**src/rtl/mem_copy_engine_pkg.sv**
```systemverilog
// Shared types for the byte-serial memory copy engine (optional MEM_COPY_CHECKSUM_EN build).
package mem_copy_pkg;

  localparam int unsigned DEFAULT_N = 8;

  typedef enum logic [1:0] {
    IDLE = 2'd0,
    RD   = 2'd1,
    WR   = 2'd2,
    DONE = 2'd3
  } state_t;

endpackage

```
**src/rtl/mem_copy_engine_if.sv**
```systemverilog
// Memory-side bus of the copy engine; master is the engine, slave is the memory.
interface mem_copy_engine_if
  import mem_copy_pkg::*;
#(
  parameter int unsigned N = DEFAULT_N
) ();

  logic         mem_we;
  logic [N-1:0] mem_addr;
  logic [N-1:0] mem_wdata;
  logic [N-1:0] mem_rdata;

  modport master (
    output mem_we,
    output mem_addr,
    output mem_wdata,
    input  mem_rdata
  );

  modport slave (
    input  mem_we,
    input  mem_addr,
    input  mem_wdata,
    output mem_rdata
  );

endinterface

```
**src/rtl/mem_copy_engine_csum.sv**
```systemverilog
// Running mod-2^N sum of written bytes; only instantiated under MEM_COPY_CHECKSUM_EN.
module mem_copy_csum
  import mem_copy_pkg::*;
#(
  parameter int unsigned N = DEFAULT_N
) (
  input  logic         clk,
  input  logic         rst,
  input  logic         clear,
  input  logic         en,
  input  logic [N-1:0] data,
  output logic [N-1:0] sum
);

  always_ff @(posedge clk or posedge rst) begin
    if (rst) begin
      sum <= '0;
    end else if (clear) begin
      sum <= '0;
    end else if (en) begin
      sum <= sum + data;
    end
  end

endmodule

```
**src/rtl/mem_copy_engine.sv**
```systemverilog
// Forward byte-serial memory copy engine (RD/WR per byte).
// Define MEM_COPY_CHECKSUM_EN to add the checksum output.
module mem_copy_engine
  import mem_copy_pkg::*;
#(
  parameter int unsigned N = DEFAULT_N
) (
  input  logic               clk,
  input  logic               rst,
  input  logic               start,
  input  logic [N-1:0]       src,
  input  logic [N-1:0]       dst,
  input  logic [N-1:0]       len,
  output logic               busy,
  output logic               done,
  mem_copy_engine_if.master  mem
`ifdef MEM_COPY_CHECKSUM_EN
  ,
  output logic [N-1:0]       checksum
`endif
);

  state_t       state;
  logic [N-1:0] src_q;
  logic [N-1:0] dst_q;
  logic [N-1:0] len_q;
  logic [N-1:0] idx;
  logic         we_q;
  logic [N-1:0] addr_q;
  logic [N:0]   idx_nxt;

  // One extra bit so idx+1 never wraps before comparing against len.
  assign idx_nxt = {1'b0, idx} + (N+1)'(1);

  always_ff @(posedge clk or posedge rst) begin
    if (rst) begin
      state  <= IDLE;
      src_q  <= '0;
      dst_q  <= '0;
      len_q  <= '0;
      idx    <= '0;
      busy   <= 1'b0;
      done   <= 1'b0;
      we_q   <= 1'b0;
      addr_q <= '0;
    end else begin
      case (state)
        IDLE: begin
          if (start) begin
            if (len != '0) begin
              src_q  <= src;
              dst_q  <= dst;
              len_q  <= len;
              idx    <= '0;
              busy   <= 1'b1;
              addr_q <= src;
              state  <= RD;
            end else begin
              done  <= 1'b1;
              state <= DONE;
            end
          end
        end
        RD: begin
          we_q   <= 1'b1;
          addr_q <= dst_q + idx;
          state  <= WR;
        end
        WR: begin
          idx  <= idx_nxt[N-1:0];
          we_q <= 1'b0;
          if (idx_nxt < {1'b0, len_q}) begin
            addr_q <= src_q + idx_nxt[N-1:0];
            state  <= RD;
          end else begin
            addr_q <= '0;
            busy   <= 1'b0;
            done   <= 1'b1;
            state  <= DONE;
          end
        end
        DONE: begin
          done  <= 1'b0;
          idx   <= '0;
          state <= IDLE;
        end
        default: state <= IDLE;
      endcase
    end
  end

  // Read data returns in the WR cycle, so write data is a pass-through.
  assign mem.mem_we    = we_q;
  assign mem.mem_addr  = addr_q;
  assign mem.mem_wdata = (state == WR) ? mem.mem_rdata : '0;

`ifdef MEM_COPY_CHECKSUM_EN
  mem_copy_csum #(
    .N(N)
  ) u_csum (
    .clk   (clk),
    .rst   (rst),
    .clear (state == IDLE && start),
    .en    (we_q),
    .data  (mem.mem_wdata),
    .sum   (checksum)
  );
`endif

endmodule

```
**src/flat_wrapper.sv**
```systemverilog
// flat-port wrapper written by rule: the top's interface ports become plain ports
module mem_copy_engine_flat import mem_copy_pkg::*;
#(
  parameter int unsigned N = DEFAULT_N
)
  (clk, rst, start, src, dst, len, busy, done, mem_mem_we, mem_mem_addr, mem_mem_wdata, mem_mem_rdata);
  mem_copy_engine_if #(.N(N)) mem_i ();
  input  logic clk;
  input  logic rst;
  input  logic start;
  input  logic [N-1:0] src;
  input  logic [N-1:0] dst;
  input  logic [N-1:0] len;
  output logic busy;
  output logic done;
  output wire logic [$bits(mem_i.mem_we)-1:0] mem_mem_we;
  output wire logic [$bits(mem_i.mem_addr)-1:0] mem_mem_addr;
  output wire logic [$bits(mem_i.mem_wdata)-1:0] mem_mem_wdata;
  input wire logic [$bits(mem_i.mem_rdata)-1:0] mem_mem_rdata;
  assign mem_mem_we = mem_i.mem_we;
  assign mem_mem_addr = mem_i.mem_addr;
  assign mem_mem_wdata = mem_i.mem_wdata;
  assign mem_i.mem_rdata = mem_mem_rdata;
  mem_copy_engine #(.N(N)) u_core (.clk(clk), .rst(rst), .start(start), .src(src), .dst(dst), .len(len), .busy(busy), .done(done), .mem(mem_i));
endmodule
```
**config.mk**
```make
export PLATFORM = ihp-sg13g2
export DESIGN_NAME = mem_copy_engine_flat
export DESIGN_NICKNAME = d
export VERILOG_FILES = /design/src/rtl/mem_copy_engine_pkg.sv /design/src/rtl/mem_copy_engine_if.sv /design/src/rtl/mem_copy_engine_csum.sv /design/src/rtl/mem_copy_engine.sv /design/src/flat_wrapper.sv
export SDC_FILE = /design/constraint.sdc
export NUM_CORES = 1
export LEC_CHECK = 0
export BUFFER_PORTS_ARGS = -buffer_cell sg13g2_buf_2
export CORE_ASPECT_RATIO = 0.5
export CORE_MARGIN = 20
export CORE_UTILIZATION = 62
export DETAILED_ROUTE_END_ITERATION = 12
export GPL_TIMING_DRIVEN = 1
export PLACE_DENSITY = 0.95
export RECOVER_POWER = 25
export SLEW_MARGIN = 20
export SYNTH_ARGS = -nofsm -noshare
export SYNTH_HDL_FRONTEND = slang
export SYNTH_SLANG_ARGS = --single-unit
```
**constraint.sdc**
```tcl
create_clock -name clk -period 4.2 [get_ports clk]
set_input_delay 0.63 -clock clk [delete_from_list [all_inputs] [get_ports clk]]
set_output_delay 0.63 -clock clk [all_outputs]
set_load 0.02 [all_outputs]
```
Yosys cells after proc, flatten, opt, wreduce, memory -nomap -nowiden. Index checks and enable logic that the tools add are counted.

Multipliers: 0. Muxes and demuxes: 21. Add/sub/neg operators: 3. Reduce and logical (&&, ||, !) cells: 11. Divide/modulo/power cells: 0. Shifts and indexed selects: 0. Bitwise operators: 0. Order comparisons: 1. Equal/unequal tests: 7.

Operators with widths (number): 8-bit 2-to-1 mux (6); 8-bit one-hot mux with 3 select lines (2); 8-bit adder (2); 8-bit by 1-bit adder with 9-bit output (second input constant) (1); 9-bit by 8-bit less-than comparator with 1-bit output (1); 3-bit AND reduction (3); 2-bit one-hot mux with 4 select lines (1); 4-bit AND reduction (2); 8-bit nonzero test (1); 1-bit 2-to-1 mux (6); 2-bit 2-to-1 mux (3); 2-bit inequality test (second input constant) (3); 3-bit nonzero test (2); 2-bit == test (second input constant) (2); 1-bit one-hot mux with 2 select lines (2); 2-bit nonzero test (2); 1-bit one-hot mux with 3 select lines (1); 2-bit by 1-bit == test with 1-bit output (second input constant) (1); 2-bit zero test (1); 2-bit by 1-bit inequality test with 1-bit output (second input constant) (1).

Word-level logic and storage cells: 52. Input port bits: 35. RAM bits: 0. Register bits: 45. Bits in latches: 0. Memory bits (read-only): 0. Memories kept: 0. Output and inout port bits: 19.

Longest topological paths before layout. Gate-level depths: netlist of the first run.

Word-level depth: 4. Mapped depth: 11. Gate-level depth less buffers: 8.

Worst setup path after synthesis of the first run. OpenSTA, ideal clock, no wires.

Path type: input to register. Start: input port len[7]. End: register u_core.src_q[3]. Required time: 4078 ps. Data arrival time: 1615 ps. Buffers on the path: 1. Library setup time: 122 ps. Setup slack: 2463 ps. Stages on the path: 5. Cells stage by stage: nor4_1 a21oi_1 nand2_1 buf_1 mux2_1.

Word-level cells in the longest chain between the ends: 2.

RTL lines: start: declaration (RTL line flat_wrapper.sv:13) `input logic [N-1:0] len;`; 8-bit nonzero test (RTL line mem_copy_engine.sv:50) `if (len != '0) begin`; 3-bit AND reduction (no line); end signal: assignment (RTL line mem_copy_engine.sv:51) `src_q <= src;`; end: declaration (RTL line mem_copy_engine.sv:24) `logic [N-1:0] src_q;`.

Every way passes these cells. A chain may end at the register's enable or synchronous reset.

Worst setup path after layout of the first run.
Start: register u_core.idx[2]. End: register u_core.addr_q[7], in the netlist u_core.mem.mem_addr[7].

Word-level cells in the longest chain between the ends: 4. Elaborated cells on any way between the ends: 6. Those cells by class: 3 x add/sub; 1 x order compare; 2 x mux.

RTL lines: start: declaration (RTL line mem_copy_engine.sv:27) `logic [N-1:0] idx;`; start signal: assignment (RTL line mem_copy_engine.sv:70) `idx <= idx_nxt[N-1:0];`; 8-bit by 1-bit adder with 9-bit output (RTL line mem_copy_engine.sv:33) `assign idx_nxt = {1'b0, idx} + (N+1)'(1);`; 8-bit adder / 9-bit by 8-bit less-than comparator with 1-bit output (equally long branches) (RTL line mem_copy_engine.sv:73, mem_copy_engine.sv:72); 8-bit 2-to-1 mux (RTL line mem_copy_engine.sv:72) `if (idx_nxt < {1'b0, len_q}) begin`; 8-bit one-hot mux with 3 select lines * (RTL line mem_copy_engine.sv:47) `case (state)`; end signal: assignment (RTL line mem_copy_engine.sv:56) `addr_q <= src;`; end signal: assignment (RTL line mem_copy_engine.sv:66) `addr_q <= dst_q + idx;`; end signal: assignment (RTL line mem_copy_engine.sv:73) `addr_q <= src_q + idx_nxt[N-1:0];`; end: declaration (RTL line mem_copy_engine.sv:29) `logic [N-1:0] addr_q;`.

Mark *: on every way between the ends. The rest lies on a longest branch, timed or not.

==> results by group, run 1 <==
Outcome
  – Outcome: finished, final reports clean

Routing
  – WL Metal3: 4692 um
  – WL Metal2: just over 6000 um
  – DR pass1 iterations: 4
  – Post-route ant nets: 0
  – Starting DRT DRC Count: between 300 and 400
  – DR WL/cell: between 20 and 30 um
  – DRC errors left: 0
  – WL Metal4: 814 um
  – DR vias/cell: a little under 7
  – Drt total wl: 11730 um
  – Via count: 2788

Cells and area
  – Fraction of layout cells with a size suffix above 1: roughly 15%
  – Multi-input gate area: 0.002698 mm^2
  – Non-filler cells, final: around 400
  – Inserted Diodes: 0
  – Layout Utilization: approximately three quarters
  – Area growth syn-to-layout: 11.78%
  – Nets: ~440
  – Reg area: between 0.002 and 0.0025 mm^2
  – # fillers: around 340

Worst setup path
  – CP top delay family: compound AO/OA/AOI/OAI gates
  – R2r endpoint: u_core.mem.mem_addr[7]$_DFFE_PP0P_
  – Worst path depth: 9
  – CP Data Arrival Time: ~2.2 ns
  – Worst setup path class: reg -> reg
  – Worst Path Max Fanout: 7
  – Req. time, crit path: between 4 and 5 ns
  – Reg2reg path depth: 9
  – Buf+Inv Stages, Crit Path: 2
  – End point of the critical path: u_core.mem.mem_addr[7]$_DFFE_PP0P_
  – Critical path capture point type: flop
  – Cell chain of the critical path: buf_1 -> inv_1 -> a221oi_1 -> nand2_1 -> a221oi_1 -> o21ai_1 -> a221oi_1 -> xnor2_1 -> a21o_1
  – Setup slack, reg-to-reg: 2.12 ns
  – CP peak stage delay: about 0.46 ns
  – Startpoint Class: flop
  – RR Startpoint: u_core.idx[2]$_DFFE_PP0P_
  – Crit path launch: u_core.idx[2]$_DFFE_PP0P_
  – Most used cell, CP: a221oi_1
  – Max stage delay cell, worst path: a221oi_1

GRT
  – First-pass GRT wire length: around 19000 um
  – Grt total ovfl: 0
  – Gr usage total: 9.166%
  – Initial antenna violation count: 0
  – Vias in the first global route: around 2700
  – Largest net degree at the start of global routing: 9

Timing
  – Slew @ Worst Pin: between 0.4 and 0.5 ns
  – Fmax: roughly 480 MHz
  – RSZ-0062 raised after global routing: false
  – Pins over their fanout limit: 0
  – Crit share post-route: 49.59%
  – Final setup violation count: 0
  – Min Clock Period, post-route: about 2.1 ns
  – Rel. slew slack: between 80 and 90%
  – Final Hold Vio Count: 0
  – Total negative slack: 0 ns
  – Fin. max-slew vios: 0
  – Skew final: around 0.0046 ns

Logic synthesis
  – Mapped Nets: between 300 and 400
  – Largest cells by area after synthesis: dfrbpq_1, mux2_1, xnor2_1, o21ai_1, a21oi_1
  – Synth Register Bits: 45
  – Synth Instances: 333
  – Synth top area share: 42.24%
  – Synthesized area: approximately 0.0052 mm^2
  – Synth Area per Inst: about 16 um^2
  – Synth cell types: 29
  – Register area share after synthesis: between 40% and 50%
  – Syn. warnings: 1
  – Dominant cell type by area after synthesis: dfrbpq_1

Pwr
  – PD cells: between 300 and 400 mW/mm^2
  – Static leakage: 163.8 nW
  – Max VDD drop: around 2.4 mV
  – Overall power: around 1.8 mW

Placed design
  – Port bufs: between 50 and 60
  – Cells after DPL: 391
  – Routability congestion estimate: 0.4961
  – HPWL Detailed: about 9400 um

Floorplan
  – N_taps: 0
  – Num rows: 16
  – Initial Util: approximately two thirds
  – Die W: roughly 170 um
  – Die height: 104.9 um
  – Die Footprint: approximately 0.018 mm^2
  – Core area: between 0.007 and 0.008 mm^2
  – Top Ports: 54

Clock network
  – Num CTS Buffers: 9
  – Max clock buf depth: 2
  – Clk slew on worst S/H paths: 0.05 ns
  – H-Tree Depth: 3
  – CTS tree: built
  – Root Buffer: buf_4
  – Postcts setup bufs: 0
  – Clock network latency to the later pin of the worst-skew pair: approximately 0.23 ns
  – CTS Hold Bufs: 0
  – Post_cts resized: 0
  – Clock sinks: 45

Hold path
  – Min-delay worst type: reg -> reg
  – Hold-critical path depth: 2

Run
  – Maxcap violations: 0
kinds of logic (layout without fill, tap and decap cells):
| kind of cell | after synthesis | in the layout | share of synthesized area, % |
|---|---|---|---|
| compound gates | 84 | 84 | 16.68 |
| xor+xnor | 32 | 32 | 8.899 |
| buf+inv | 45 | 115 | 6.083 |
| flops | 45 | 45 | 42.24 |
| mux | 29 | 29 | 10.08 |
| simple gates | 98 | 98 | 16.03 |
through the flow:
| stage | hold slack (ns) | worst slack (ns) | area [um^2] |
|---|---|---|---|
| 6_report | 0.2909 | 2.117 | 5835 |
| 4_1_cts | 0.2975 | 2.160 | 5842 |
| 2_1_floorplan | 0.2991 | 2.463 | 5220 |
| 3_3_place_gp | 0.2734 | 2.086 | 5695 |
| 5_1_grt | 0.3096 | 1.958 | 5835 |
| 3_5_place_dp | 0.2826 | 1.962 | 5695 |
cell usage in the layout (no fill, tap or decap):
master,synthesis,final
buf_2,2,49
dfrbpq_1,45,45
o21ai_1,33,33
inv_1,28,31
mux2_1,29,29
xnor2_1,28,28
buf_1,11,26
nand2_1,23,23
nor2_1,22,22
a21oi_1,21,21
a221oi_1,12,12
a22oi_1,12,12
nor3_1,11,11
and2_1,10,10
nor2b_1,9,9
buf_4,3,9
nand3_1,6,6
a21o_1,6,6
nand2b_1,4,4
xor2_1,4,4
nand4_1,3,3
or2_1,3,3
nor4_1,2,2
and3_1,1,1
and4_1,1,1
nor2_2,1,1
nand3b_1,1,1
or4_1,1,1
registers in the layout (all words and copies together) (netlist names):
register,flops
u_core.mem.mem_addr,8
u_core.busy,1
u_core.len_q,8
u_core.idx,8
u_core.src_q,8
u_core.done,1
u_core.state,2
u_core.dst_q,8
u_core.mem.mem_we,1
per-layer routing:
metal | vias to the layer above | GRT usage, % | share of wire [%]
Metal2 | 1301 | 25.38 | 53
Metal5 | - | 0 | 0
Metal3 | 155 | 12.70 | 40
Metal1 | 1332 | - | -
Metal4 | 0 | 0.3693 | 6.9
final cells by class:
cell class	instances	share of cell area, %
Sequential cell	45	37.78
Timing Repair Buffer	75	10.85
Multi-Input combinational cell	243	46.24
Inverter	28	2.612
Clock buffer	9	2.239
Clock inverter	3	0.2799
worst min-delay path by stage:
stage,start,endpoint,slack (ns)
after CTS,u_core.mem.mem_addr[0]$_DFFE_PP0P_,u_core.mem.mem_addr[0]$_DFFE_PP0P_,0.30
after global routing,u_core.mem.mem_addr[3]$_DFFE_PP0P_,u_core.mem.mem_addr[3]$_DFFE_PP0P_,0.31
after detailed placement,u_core.mem.mem_addr[0]$_DFFE_PP0P_,u_core.mem.mem_addr[0]$_DFFE_PP0P_,0.28
after global placement,u_core.mem.mem_addr[3]$_DFFE_PP0P_,u_core.mem.mem_addr[3]$_DFFE_PP0P_,0.27
final,u_core.mem.mem_addr[0]$_DFFE_PP0P_,u_core.mem.mem_addr[0]$_DFFE_PP0P_,0.29
after floorplan,u_core.len_q[7]$_DFFE_PP0P_,u_core.len_q[7]$_DFFE_PP0P_,0.30
worst min-delay path: stages (launching register included):
cell,delay [ns]
dfrbpq_1,0.18
inv_1,0.03
a21oi_1,0.05
where the power goes:
part | total (mW) | switching, mW | internal, mW
registers | 0.945 | 0.115 | 0.829
logic | 0.721 | 0.403 | 0.318
clock network | 0.176 | 0.0951 | 0.0809
total | 1.84 | 0.613 | 1.23
synth_stat cells:
cell type	n
buf_8	1
nand2b_1	4
and2_1	10
buf_4	3
a21o_1	6
buf_2	2
xnor2_1	28
and3_1	1
nand3_1	6
nand2_1	23
nor3_1	11
a22oi_1	12
dfrbpq_1	45
nand4_1	3
o21ai_1	33
nor4_1	2
or2_1	3
or4_1	1
and4_1	1
buf_1	11
nor2_2	1
inv_1	28
nor2b_1	9
nand3b_1	1
mux2_1	29
xor2_1	4
a221oi_1	12
nor2_1	22
a21oi_1	21
Power figures use the tool's default switching activity.
==> run 2, diff against run 1 <==
--- a/config.mk
+++ b/config.mk
@@ -5,13 +5,14 @@
 export SDC_FILE = /design/constraint.sdc
 export NUM_CORES = 1
 export LEC_CHECK = 0
+export ABC_AREA = 1
 export BUFFER_PORTS_ARGS = -buffer_cell sg13g2_buf_2
 export CORE_ASPECT_RATIO = 0.5
 export CORE_MARGIN = 20
-export CORE_UTILIZATION = 62
+export CORE_UTILIZATION = 51
 export DETAILED_ROUTE_END_ITERATION = 12
 export GPL_TIMING_DRIVEN = 1
-export PLACE_DENSITY = 0.95
+export PLACE_DENSITY = 0.87
 export RECOVER_POWER = 25
 export SLEW_MARGIN = 20
 export SYNTH_ARGS = -nofsm -noshare
==> constraint.sdc (replaced) <==
create_clock -name clk -period 1.7 [get_ports clk]
set_input_delay 0.255 -clock clk [delete_from_list [all_inputs] [get_ports clk]]
set_output_delay 0.255 -clock clk [all_outputs]
set_load 0.02 [all_outputs]
==> run 2 against run 1 <==
Final cell count grew 6.5%. Setup slack got worse by 2.1 ns. Synthesized cell count decreased by 0.30%. Clock power is 150% higher. Critical endpoint is now u_core.done$_DFFE_PP0P_.
==> results by group, run 2 <==
Outcome
  – Outcome: finished, final reports clean

Logic synthesis
  – Most instantiated library cell after synthesis: nand2_1
  – Mapped Nets: about 370
  – Post-synthesis mux area share: 3.059%
  – Dominant cell type by area after synthesis: dfrbpq_1
  – Post-synth top cells: nand2_1, inv_1, dfrbpq_1
  – Synth top area share: a little under half
  – Post-synthesis simple-gate area fraction: between 20% and 30%
  – Compound-Gate Fraction of Synth Area: a little over an eighth
  – Synth Instances: about 330
  – Synth Register Bits: 45
  – Largest family of logic cells by synthesized area: simple AND/OR/NAND/NOR gates
  – Main synth FF type: dfrbpq_1
  – Register area share after synthesis: 46.47%
  – XOR/XNOR share of the synthesized area: 5.201%
  – Synth cell types: 25
  – Syn. warnings: 1
  – Synth Area per Inst: about 14 um^2
  – Largest cells by area after synthesis: dfrbpq_1, nand2_1, inv_1, o21ai_1, a21oi_1
  – Synthesized area: 0.004745 mm^2

Clock network
  – Clock sinks: 45
  – Num CTS Buffers: 9
  – Root Buffer: buf_4
  – CTS Hold Bufs: 0
  – Max clock buf depth: 2
  – Clock network latency to the later pin of the worst-skew pair: approximately 0.23 ns
  – Clk slew on worst S/H paths: approximately 0.040 ns
  – H-Tree Depth: 3
  – CTS tree: built

Worst setup path
  – Critical path capture point type: flop
  – Req. time, crit path: around 1.8 ns
  – Startpoint Class: flop
  – Max stage delay cell, worst path: dfrbpq_2
  – Cell chain of the critical path: nand3_1 -> nand2b_2 -> nor2_2 -> nand2_1 -> xor2_1 -> buf_1 -> a21oi_1 -> nand2_2 -> nand3_1 -> buf_4 -> buf_1 -> nand3b_1 -> a22oi_1
  – CP Data Arrival Time: about 1.8 ns
  – RR Startpoint: u_core.idx[0]$_DFFE_PP0P_
  – Crit path launch: u_core.idx[0]$_DFFE_PP0P_
  – Worst setup path class: reg -> reg
  – Worst Path Max Fanout: 6
  – CP peak stage delay: around 0.23 ns

Timing
  – Final setup violation count: 0
  – Final Hold Vio Count: 0
  – Crit share post-route: between 90 and 100%
  – Fin. max-slew vios: 0
  – Skew final: roughly 0.0025 ns
  – RSZ-0062 raised after global routing: true
  – Rel. slew slack: between 80 and 90%
  – Slew @ Worst Pin: approximately 0.33 ns
  – Fmax: a little over 600 MHz
  – Min Clock Period, post-route: about 1.7 ns
  – Pins over their fanout limit: 0
  – PnR worst setup slack: 0.04960 ns

GRT
  – First-pass GRT wire length: between 15000 and 20000 um
  – Grt total ovfl: 0
  – Largest net degree at the start of global routing: 9
  – Vias in the first global route: roughly 2500
  – Initial antenna violation count: 0
  – Gr usage total: under 10%

Routing
  – Starting DRT DRC Count: between 150 and 200
  – DR vias/cell: around 5.9
  – DRC errors left: 0
  – Post-route ant nets: 0
  – Drt total wl: 10160 um
  – DR WL/cell: ~24 um
  – Via count: roughly 2500
  – DR pass1 iterations: 4

Cells and area
  – Commonest non-fill, non-tap cell in the layout: buf_2
  – Fraction of layout cells with a size suffix above 1: between 20 and 25%
  – Non-filler cells, final: roughly 430
  – Multi-input gate area: 0.002224 mm^2
  – Area growth syn-to-layout: 19.50%
  – Reg area: approximately 0.0022 mm^2
  – Nets: 463
  – Commonest cells after routing, fill and taps aside: buf_2, nand2_1, inv_1
  – Layout Utilization: 64.96%
  – Inserted Diodes: 0
  – # fillers: roughly 430

Floorplan
  – Die Footprint: approximately 0.019 mm^2
  – Die height: between 100 and 150 um
  – Initial Util: a little over half
  – Core area: approximately 0.0087 mm^2
  – N_taps: 0
  – Top Ports: 54
  – Num rows: 17
  – Die W: 176.4 um

Placed design
  – Cells after DPL: roughly 410
  – Routability congestion estimate: approximately 0.5
  – Port bufs: 53
  – HPWL Detailed: between 8000 and 9000 um
  – Place WS: between 0.06 and 0.07 ns

Hold path
  – Min-delay worst type: in -> reg
  – Hold Startpoint: dst[1]

Run
  – Maxcap violations: 0

Pwr
  – Max VDD drop: roughly 8.4 mV
  – Static leakage: 225.8 nW
  – PD cells: roughly 760 mW/mm^2
[run 2: changes by cell type after synthesis, sizes merged, moves of 9 or more]
cell   change
mux2      -21
inv       +20
nand3      +9
nand2     +45
nor3      -11
buf       -10
xnor2     -20
[run 2: report_power, final]
| group | total [mW] | internal [mW] | switching [mW] |
|---|---|---|---|
| sequential | 2.23 | 2.04 | 0.195 |
| combinational | 1.66 | 0.705 | 0.959 |
| clock | 0.433 | 0.200 | 0.233 |
| total | 4.33 | 2.94 | 1.39 |
[run 2: per-stage QoR]
step | hold WS (ns) | TNS (ns) | total power, mW | area, um^2
floorplan | 0.2679 | 0 | 3.300 | 4745
global placement | 0.2775 | 0 | 3.692 | 5362
detailed placement | 0.2755 | 0 | 3.780 | 5362
CTS | 0.1959 | 0 | 4.215 | 5509
global route | 0.1819 | -0.5390 | 4.569 | 5670
finish | 0.2060 | 0 | 4.328 | 5670
[run 2: metal layers]
layer   global-route usage (%)  vias up  routed length [um]  share of wire [%]
Metal4                       0        0                 537                5.3
Metal3                   9.813      102                3901                 38
Metal1                       -     1300                   -                  -
Metal2                   19.11     1112                5721                 56
Metal5                       0        -                   0                  0
[run 2: cell type report]
type | count | share of cell area (%)
repair buffers | 92 | 14.53
clock buffers | 9 | 2.304
inverters | 48 | 4.736
multi-input cells | 232 | 39.23
flip-flops and latches | 45 | 38.91
clock inverters | 3 | 0.2880
[run 2: worst max-delay path: cells and delay by family, from the launching register on]
| kind | cells | cell delay (ns) |
|---|---|---|
| AND/OR/NAND/NOR | 7 | 0.70 |
| XOR/XNOR | 1 | 0.11 |
| buffers and inverters | 3 | 0.31 |
| flip-flops | 1 | 0.23 |
| AO/OA/AOI/OAI | 2 | 0.20 |
[run 2: worst paths after layout]
path | end | slack [ns] | cells past startpoint
max | u_core.done$_DFFE_PP0P_ | 0.05 | 13
min | u_core.dst_q[1]$_DFFE_PP0P_ | 0.21 | 3
max reg2reg | u_core.done$_DFFE_PP0P_ | 0.05 | 13
min reg2reg | u_core.busy$_DFFE_PP0P_ | 0.28 | 2
max in group asynchronous | u_core.len_q[2]$_DFFE_PP0P_ | 0.77 | 4
min in group asynchronous | u_core.busy$_DFFE_PP0P_ | 0.40 | 2
[run 2: timing repair]
action                                  CTS  global route
setup buffers                             0            12
endpoints found under the setup margin    0            10
gates resized for setup                   0            19
[run 2: cell families (layout without fill, tap and decap cells)]
family	count (synthesis)	count (layout)
buffers and inverters	55	152
muxes	8	8
AOI/OAI and AO/OA	65	65
DFF	45	45
and+or+nand+nor	142	142
xor gates and xnor gates	17	17
==> run 3, diff against run 2 <==
--- a/config.mk
+++ b/config.mk
@@ -12,7 +12,7 @@
 export CORE_UTILIZATION = 51
 export DETAILED_ROUTE_END_ITERATION = 12
 export GPL_TIMING_DRIVEN = 1
-export PLACE_DENSITY = 0.87
+export PLACE_DENSITY = 0.89
 export RECOVER_POWER = 25
 export SLEW_MARGIN = 20
 export SYNTH_ARGS = -nofsm -noshare
==> constraint.sdc (replaced) <==
create_clock -name clk -period 1.7 [get_ports clk]
set_input_delay 0.085 -clock clk [delete_from_list [all_inputs] [get_ports clk]]
set_output_delay 0.085 -clock clk [all_outputs]
set_load 0.02 [all_outputs]
==> run 3 against run 2 <==
Highest routed layer unchanged. Final cell count decreased by 0.70%. Utilization decreased by 1.1 points. Sequential share of layout area increased by 0.70 points. Critical path depth increased by 1. Flip-flop and latch count unchanged. Non-clock buffer count decreased by 3. First-iteration DRC count decreased by 6.2%. Register-to-register slack got worse by 0.04 ns. Global-route usage decreased by 0.17 points. Power decreased by 1.9%. Largest cell class is now registers.
==> results by group, run 3 (synthesis results as in run 2) <==
Clock network
  – Clk slew on worst S/H paths: about 0.050 ns
  – Root Buffer: buf_4
  – Num CTS Buffers: 9
  – H-Tree Depth: 3
  – CTS Hold Bufs: 0
  – Clock sinks: 45
  – Clock network latency to the later pin of the worst-skew pair: between 0.2 and 0.25 ns
  – CTS tree: built
  – Max clock buf depth: 2

Worst setup path
  – Cell chain of the critical path: nand3_1 -> nand2b_2 -> nor2_2 -> nand2_1 -> xor2_1 -> inv_1 -> a22oi_1 -> nand2_1 -> nand2_2 -> nand3_1 -> buf_1 -> nor2b_1 -> o21ai_1 -> a21oi_1
  – Max stage delay cell, worst path: dfrbpq_2
  – CP peak stage delay: about 0.22 ns
  – Critical path capture point type: flop
  – Buf+Inv Stages, Crit Path: 2
  – Startpoint Class: flop
  – Req. time, crit path: roughly 1.8 ns
  – Worst setup path class: reg -> reg
  – Worst Path Max Fanout: 6
  – CP top delay family: simple AND/OR/NAND/NOR gates
  – CP Data Arrival Time: ~1.8 ns

Timing
  – Crit share post-route: between 90% and 100%
  – Skew final: 0.003019 ns
  – RSZ-0062 raised after global routing: true
  – Final Hold Vio Count: 0
  – PnR worst setup slack: ~0.0094 ns
  – Slew @ Worst Pin: ~0.34 ns
  – Fmax: around 590 MHz
  – Rel. slew slack: a little under nine tenths
  – Min Clock Period, post-route: 1.691 ns
  – Final setup violation count: 0
  – Fin. max-slew vios: 0
  – Pins over their fanout limit: 0

Cells and area
  – Fraction of layout cells with a size suffix above 1: between 10% and 20%
  – Commonest non-fill, non-tap cell in the layout: nand2_1
  – Inserted Diodes: 0
  – Non-filler cells, final: about 430
  – Area growth syn-to-layout: 17.48%
  – Nets: 460
  – Commonest cells after routing, fill and taps aside: nand2_1, buf_2, inv_1

Pwr
  – Overall power: between 4 and 5 mW
  – Max VDD drop: between 7 and 8 mV
  – Static leakage: ~230 nW
  – PD cells: about 760 mW/mm^2

Routing
  – WL Metal2: ~5200 um
  – WL Metal3: 3883 um
  – Via count: ~2400
  – Drt total wl: a little under 10000 um
  – DR vias/cell: 5.707
  – Post-route ant nets: 0
  – DRC errors left: 0
  – Starting DRT DRC Count: about 180
  – DR WL/cell: about 23 um
  – WL Metal4: around 500 um
  – DR pass1 iterations: 4

Hold path
  – Min-delay worst type: in -> reg

Floorplan
  – Top Ports: 54
  – Initial Util: between 50% and 60%
  – Die W: about 180 um
  – N_taps: 0
  – Die Footprint: between 0.015 and 0.02 mm^2
  – Core area: about 0.0087 mm^2
  – Num rows: 17
  – Die height: ~110 um

Placed design
  – Routability congestion estimate: 0.4853
  – Cells after DPL: ~410
  – Place WS: roughly 0.065 ns
  – Port bufs: 53
  – HPWL Detailed: ~7700 um

GRT
  – Gr usage total: 6.793%
  – First-pass GRT wire length: ~15000 um
  – Largest net degree at the start of global routing: 9
  – Initial antenna violation count: 0
  – Vias in the first global route: ~2400
  – Grt total ovfl: 0

Run
  – Maxcap violations: 0

Outcome
  – Outcome: finished, final reports clean
## run 3: final timing paths
path	from	end	slack, ns	cells past startpoint
max in group asynchronous	rst	u_core.mem.mem_addr[0]$_DFFE_PP0P_	1.04	4
max	u_core.idx[0]$_DFFE_PP0P_	u_core.mem.mem_addr[6]$_DFFE_PP0P_	0.009	14
min reg2reg	u_core.len_q[0]$_DFFE_PP0P_	u_core.len_q[0]$_DFFE_PP0P_	0.30	2
min in group asynchronous	rst	u_core.dst_q[7]$_DFFE_PP0P_	0.23	2
max reg2reg	u_core.idx[0]$_DFFE_PP0P_	u_core.mem.mem_addr[6]$_DFFE_PP0P_	0.009	14
min	dst[1]	u_core.dst_q[1]$_DFFE_PP0P_	0.03	3
## run 3: timing repair
item	in CTS	in global routing
setup buffers	0	6
resized for setup	0	8
endpoints found under the setup margin	0	10
## run 3: final cells by class
cell class              count  area (um^2)
clock inverters             3        16.33
repair buffers             89        749.3
inverters                  48        266.7
multi-input cells         232         2203
clock buffers               9        130.6
flip-flops and latches     45         2208
fillers                   458         3155
## run 3: metrics by stage
stage                     utilization (%)  cell area, um^2  setup TNS [ns]  hold slack [ns]
after floorplan                         -             4745               0           0.1955
after CTS                           63.15             5512               0          0.02164
after global routing                63.85             5574         -0.6999          0.01036
final                               63.85             5574               0          0.03084
after global placement              61.46             5365               0           0.2615
after detailed placement            61.46             5365               0           0.2641
## run 3: worst min-delay path, stage by stage
cell and delay [ns]:
buf_2 0.05, nor2_1 0.03, a21oi_1 0.03
## run 3: report_power, final
group	switching [mW]	internal (mW)
sequential	0.194	2.04
clock	0.233	0.200
combinational	0.923	0.659
## run 3: metal layers
layer,part of all wire [%],global-route usage [%]
Metal5,0,0
Metal2,54,17.24
Metal3,40,10.45
Metal4,5.2,0.2807
